[src/rtl/writeback_regfile.sv]
// writeback_regfile: writeback result select, 32 x XLEN integer register file
// and committed-write counter for the W stage of the 5-stage RISC-V core.
//
// Ports:
//   clk, reset          rising-edge clock, synchronous active-high reset
//   RegWriteW           write enable from MEM/WB
//   ResultSrcW          00 ALUResultW, 01 ReadDataW, 10 PCplus4W, 11 zero
//   rdW                 destination register index
//   ALUResultW          ALU result
//   ReadDataW           load data
//   PCplus4W            jal/jalr return address
//   rs1D, rs2D          decode read indices
//   RD1D, RD2D          combinational read data (x0 reads as 0)
//   ResultW             combinational writeback value, to forwarding muxes
//   WbCountW            number of committed register writes (wraps)
//
// Build option:
//   REGFILE_BYPASS_EN   when defined, a read of the register being committed
//                       this cycle returns ResultW (write-through); otherwise
//                       the old stored value is returned until the edge.
module writeback_regfile #(
  parameter int unsigned XLEN  = 32,
  parameter int unsigned NREGS = 32
) (
  input  logic            clk,
  input  logic            reset,
  input  logic            RegWriteW,
  input  logic [1:0]      ResultSrcW,
  input  logic [4:0]      rdW,
  input  logic [XLEN-1:0] ALUResultW,
  input  logic [XLEN-1:0] ReadDataW,
  input  logic [XLEN-1:0] PCplus4W,
  input  logic [4:0]      rs1D,
  input  logic [4:0]      rs2D,
  output logic [XLEN-1:0] RD1D,
  output logic [XLEN-1:0] RD2D,
  output logic [XLEN-1:0] ResultW,
  output logic [XLEN-1:0] WbCountW
);

  logic [XLEN-1:0] regs_q [NREGS];
  logic [XLEN-1:0] wb_count_q;
  logic [XLEN-1:0] wb_count_d;
  logic            commit_c;

  // Writeback result select
  always_comb begin
    ResultW = '0;
    unique case (ResultSrcW)
      2'b00:   ResultW = ALUResultW;
      2'b01:   ResultW = ReadDataW;
      2'b10:   ResultW = PCplus4W;
      default: ResultW = '0;
    endcase
  end

  // A commit is a real register write: x0 targets and reset cycles are dropped
  assign commit_c = RegWriteW && (rdW != 5'd0) && !reset;

  // Commit counter next state
  always_comb begin
    wb_count_d = wb_count_q;
    if (commit_c) begin
      wb_count_d = wb_count_q + XLEN'(1);
    end
  end

  // Register file and counter state
  always_ff @(posedge clk) begin
    if (reset) begin
      for (int unsigned i = 0; i < NREGS; i++) begin
        regs_q[i] <= '0;
      end
      wb_count_q <= '0;
    end else begin
      if (commit_c) begin
        regs_q[rdW] <= ResultW;
      end
      wb_count_q <= wb_count_d;
    end
  end

  assign WbCountW = wb_count_q;

  // Read ports; x0 is forced to zero so it never depends on stored state
  always_comb begin
    RD1D = regs_q[rs1D];
    RD2D = regs_q[rs2D];
`ifdef REGFILE_BYPASS_EN
    if (commit_c && (rs1D == rdW)) begin
      RD1D = ResultW;
    end
    if (commit_c && (rs2D == rdW)) begin
      RD2D = ResultW;
    end
`endif
    if (rs1D == 5'd0) begin
      RD1D = '0;
    end
    if (rs2D == 5'd0) begin
      RD2D = '0;
    end
  end

endmodule

[config.mk]
export PLATFORM = asap7
export DESIGN_NAME = writeback_regfile
export DESIGN_NICKNAME = d
export VERILOG_FILES = /design/src/rtl/writeback_regfile.sv
export SDC_FILE = /design/constraint.sdc
export NUM_CORES = 2
export LEC_CHECK = 0
export ABC_AREA = 1
export BUFFER_PORTS_ARGS = -buffer_cell BUFx2_ASAP7_75t_R
export CORE_MARGIN = 3
export CORE_UTILIZATION = 30
export CORNER = TC
export DETAILED_ROUTE_END_ITERATION = 8
export SLEW_MARGIN = 20
export SYNTH_ARGS = -nofsm -noshare
export SYNTH_HDL_FRONTEND = slang
export SYNTH_SLANG_ARGS = --single-unit
[constraint.sdc]
# times in ps, capacitances in fF
create_clock -name clk -period 1390 [get_ports clk]
set_input_delay 417 -clock clk [delete_from_list [all_inputs] [get_ports clk]]
set_output_delay 417 -clock clk [all_outputs]
set_load 1 [all_outputs]
; ---- After elaboration in Yosys (flattened, before gate mapping)
; Memories as Yosys holds them, arrays and structs flattened.
; Cells that the tools add are included.
[totals]
word_cells = 24
mem_bits_rw = 1024
register_bits = 32
n_memories = 1
input_bits = 116
[mem_list]
columns = name, words, word_bits, read_ports, rd_ports_with_merged_regs, wr, line_no
row1 = regs_q, 32, 32, 2, 0, 32, 41  ; logic [XLEN-1:0] regs_q [NREGS];
[classes]
muxes = 11
reduce_logical = 8
add_sub_neg = 1
n_eq_ne = 2
[ops]
columns = op, n
row1 = $mux W32, 3
row2 = $pmux W32 S3, 1
row3 = $add A32 B1 Y32 const B, 1
row4 = $reduce_or A32 Y1, 1
row5 = $logic_not A5 Y1, 2
row6 = $mux W1, 6
row7 = $mux W5, 1
row8 = $reduce_bool A5 Y1, 1
row9 = $eq A2 B1 Y1 const B, 1
row10 = $eq A2 B2 Y1 const B, 1
row11 = $logic_and A1 B1 Y1, 2
row12 = $logic_not A2 Y1, 1
row13 = $logic_not A1 Y1, 1

; ---- Longest topological paths before layout
[depth]
ltp_word = 8
ltp_mapped = 11
ltp_nobuf = 8

; ---- Worst setup path after synthesis
; No wires, ideal clock.
[synth_timing]
path_type = input -> output
from = in rs1D[1]
to = out RD1D[29]
path_slack_ps = 341.5
stages = 10
arrival_ps = 631.5
t_required_ps = 973.0
cell_sequence = BUFx3 -> INVx1 -> BUFx3 -> BUFx3 -> BUFx2 -> AOI211x1 -> OAI21x1 -> NOR2x1 -> OAI21x1 -> NAND2x1
[synth_via]
elab_chain_cells = 2
[synth_rtl]
columns = item, line_no
row1 = from (decl), 33  ; input logic [4:0] rs1D,
row2 = $mem_v2 Z32 W32 or $logic_not A5 Y1 (tied branches), n/a
row3 = $mux W32 *, 97  ; if (rs1D == 5'd0) begin
row4 = to (decl), 35  ; output logic [XLEN-1:0] RD1D,
; Every way passes the cells marked *; elsewhere a longest branch is shown, timed or not.

; ---- Final worst setup path
[layout_timing]
from = in rs2D[0]
to = out RD2D[9]
[layout_via]
elab_chain_cells = 2
[layout_rtl]
columns = item, line_no
row1 = from (decl), 34  ; input logic [4:0] rs2D,
row2 = $mem_v2 Z32 W32 or $logic_not A5 Y1 (tied branches), n/a
row3 = $mux W32 *, 100  ; if (rs2D == 5'd0) begin
row4 = to (decl), 36  ; output logic [XLEN-1:0] RD2D,
; Marked as above.

==> flow_summary_export.csv <==
group,metric,value,unit
floorplan,std_cell_rows,206,
final_layout,stdcell_count,7870,
sta,post-route-period-util,92.1,%
power,netSwitchingFraction,28.3,%
final_layout,drive_gt1_share,14.3,%
sta,period_needed,1280,ps
clocking,cts_tree,"built",
logic_synthesis,synthCells,7443,
floorplan,io-pin-count,244,
critical_path,setup.worst_path.class,"input pin to output pin",
sta,tightest_slew,282,ps
power,ir_drop,0.00139,V
sta,relSlewSlack,11.8,%
global_route,grt_use_total,9.73,%
logic_synthesis,yosys-top-cells-area,"DFFHQNx1 (32%), OAI21x1 (20%), NAND2x1 (11%), AOI21x1 (6.2%), AO21x1 (6.0%)",
clocking,cts-htree-levels,2,
global_route,grt_pass1_vias,61300,
routing,via_per_inst,9.12,
clocking,cts-root-buf,"BUFx16f",
clocking,clkTransAtPathRegs,16,ps
sta,setup_viol,0,
power,leakage,831,nW
final_layout,utilization,31.3,%
worst_hold_path,hold_path_class,"flip-flop to flip-flop",
logic_synthesis,yosysTopAreaCell,"DFFHQNx1",
sta,maxSlewViolCount,0,
sta,hold_viol_final,0,
global_route,grt_max_degree,119,
routing,num_vias,71800,
critical_path,crit_top_cell,"OAI21x1",
sta,hold_ws,52.0,ps
critical_path,cp-start-kind,"input pin",
floorplan,die_area,0.00383,sq mm
clocking,postCtsSetupRepairBufs,0,
logic_synthesis,synth_top_area_share,31.8,%
final_layout,n_antenna_cell,0,
flow_run,drv_cap,0,
final_layout,area_growth,3.61,%
final_layout,mostFrequentLayoutCells,"OAI21x1 (1582), NAND2x1 (1144), DFFHQNx1 (1024), AO21x1 (622), NOR2x1 (592)",
place,dp_hpwl,19500,um
clocking,cts_sinks,1024,
logic_synthesis,synth-seq-cells,1024,
routing,drtPass1Iterations,4,
final_layout,final_area,972,sq um
power,power_frac_seq,42.5,%
sta,rsz0062_at_grt,"no",
critical_path,path_delay_family,"buffers and inverters",
power,pwr-share-clk,41.0,%
logic_synthesis,syn-cell-area,938,sq um
routing,route.antenna.remaining_nets,0,
power,internal-power,0.00150,W
critical_path,slowest_stage,"NOR2x1",
place,place_area,936,sq um
routing,wl,32200,um
critical_path,critPathRequiredTime,973,ps
critical_path,cp.buffers_inverters,4,
critical_path,r2r_start,"WbCountW[0]$_SDFFE_PP0P_",
critical_path,critPathCaptureType,"output pin",
floorplan,die_w,61.9,um
routing,wire_per_inst,4.09,um
power,powerDensity,2150,mW/mm^2
critical_path,max_stage_delay,55,ps
clocking,ctsResizeCount,0,
place,port_buffers,243,
logic_synthesis,synth_cell_type_count,31,
final_layout,final_common_cell,"OAI21x1",
clocking,cts_hold_buf,0,
routing,first_iter_violations,1036,
routing,drc,0,
power,combPwrFrac,16.6,%
floorplan,coreArea,0.00311,sq mm
global_route,grt_overflow,0,
run_status,outcome,"finished, final reports clean",
logic_synthesis,syn-num-nets,7559,
global_route,grt_pass1_wl,44200,um
final_layout,fin_nets,7319,
critical_path,cp.arrival,863,ps
place,placed_cells,7759,
floorplan,die_h,61.9,um
critical_path,worst-path-max-fanout,54,
logic_synthesis,ys_seq_area_share,31.8,%
sta,tns,0,ps
clocking,cts_buffers,57,
logic_synthesis,avgSynthCellArea,0.126,sq um
sta,fmax,0.781,GHz
worst_hold_path,hold_start,"regs_q[8][18]$_SDFFCE_PN0P_",
critical_path,crit_chain,"BUFx8 -> NOR2x1 -> BUFx6f -> BUFx24 -> NAND2x1 -> OAI21x1 -> OAI21x1 -> AOI21x1 -> OAI21x1 -> NAND2x1 -> BUFx2",
clocking,clk_latency,105,ps
floorplan,start_util,30.2,%
clocking,clock_path_buffers,3,
power,p_sw,0.000591,W
sta,fin_skew,10.7,ps
critical_path,startpoint,"rs2D[0]",
place,gp_congestion,0.585,
logic_synthesis,yosys_warnings,1,
[metal layers]
layer / part of all wire (%) / wire length, um / vias up / GRT usage (%)
M1: - / - / 24500 / -
M2: 35 / 11400 / 41300 / 21.6
M3: 49 / 15700 / 5482 / 20.2
M4: 13 / 4310 / 485 / 3.55
M5: 2.5 / 804 / 4 / 1.55
M6: 0 / 0 / 0 / 0
M7: 0 / 0 / - / 0
[through the flow]
step	setup WS, ps	power [W]
after floorplan	342	0.00118
after global placement	158	0.00126
after detailed placement	159	0.00126
after CTS	156	0.00208
after global routing	100	0.00212
final	110	0.00209
[final timing paths]
path                                               endpoint  slack [ps]  depth (start not counted)
worst min-delay path            regs_q[8][18]$_SDFFCE_PN0P_          52                          1
worst max-delay path                                RD2D[9]         110                         11
worst max register to register     WbCountW[7]$_SDFFE_PP0P_        1077                          7
worst min register to register  regs_q[8][18]$_SDFFCE_PN0P_          52                          1
[final cells by class]
type	count	area (sq um)
flip-flops and latches	1024	299
well taps	620	18.1
clock buffers	94	32.0
clock inverters	12	1.65
repair buffers	427	39.8
inverters	289	13.3
fillers	13900	2140
multi-input cells	5404	568
[synthesized netlist by cell type (all sizes together)]
cell and number:
OAI21 1582, XOR2 1, NOR2 595, INV 289
AOI221 4, OA21 78, AOI21 500, OR3 8
OR2 2, NAND3 20, NAND2 1147, AND3 39
AND2 375, AOI211 197, DFFHQN 1024, AO21 642
NOR3 61, BUF 726, OAI22 150, AO22 3
[power groups by stage]
| stage | sequential [W] | combinational (W) | clock (W) |
|---|---|---|---|
| finish | 0.000887 | 0.000346 | 0.000855 |
| global route | 0.000885 | 0.000356 | 0.000878 |
| CTS | 0.000888 | 0.000341 | 0.000855 |
| detailed placement | 0.000918 | 0.000340 | 0 |
| global placement | 0.000918 | 0.000339 | 0 |
| floorplan | 0.000917 | 0.000265 | 0 |
[logic make-up after synthesis]
kind of cell           count (synthesis)  share of synthesized area [%]
AO/OA/AOI/OAI                       3156                           38.9
buffers and inverters               1015                           7.59
XOR/XNOR                               1                         0.0171
AND/OR/NAND/NOR                     2247                           21.7
flip-flops                          1024                           31.8
[flip-flops by register name, summed over array words and instances, names as in the netlist]
register / flops
regs_q: 992
WbCountW: 32
Note: power is estimated with default switching activity, not from simulation.
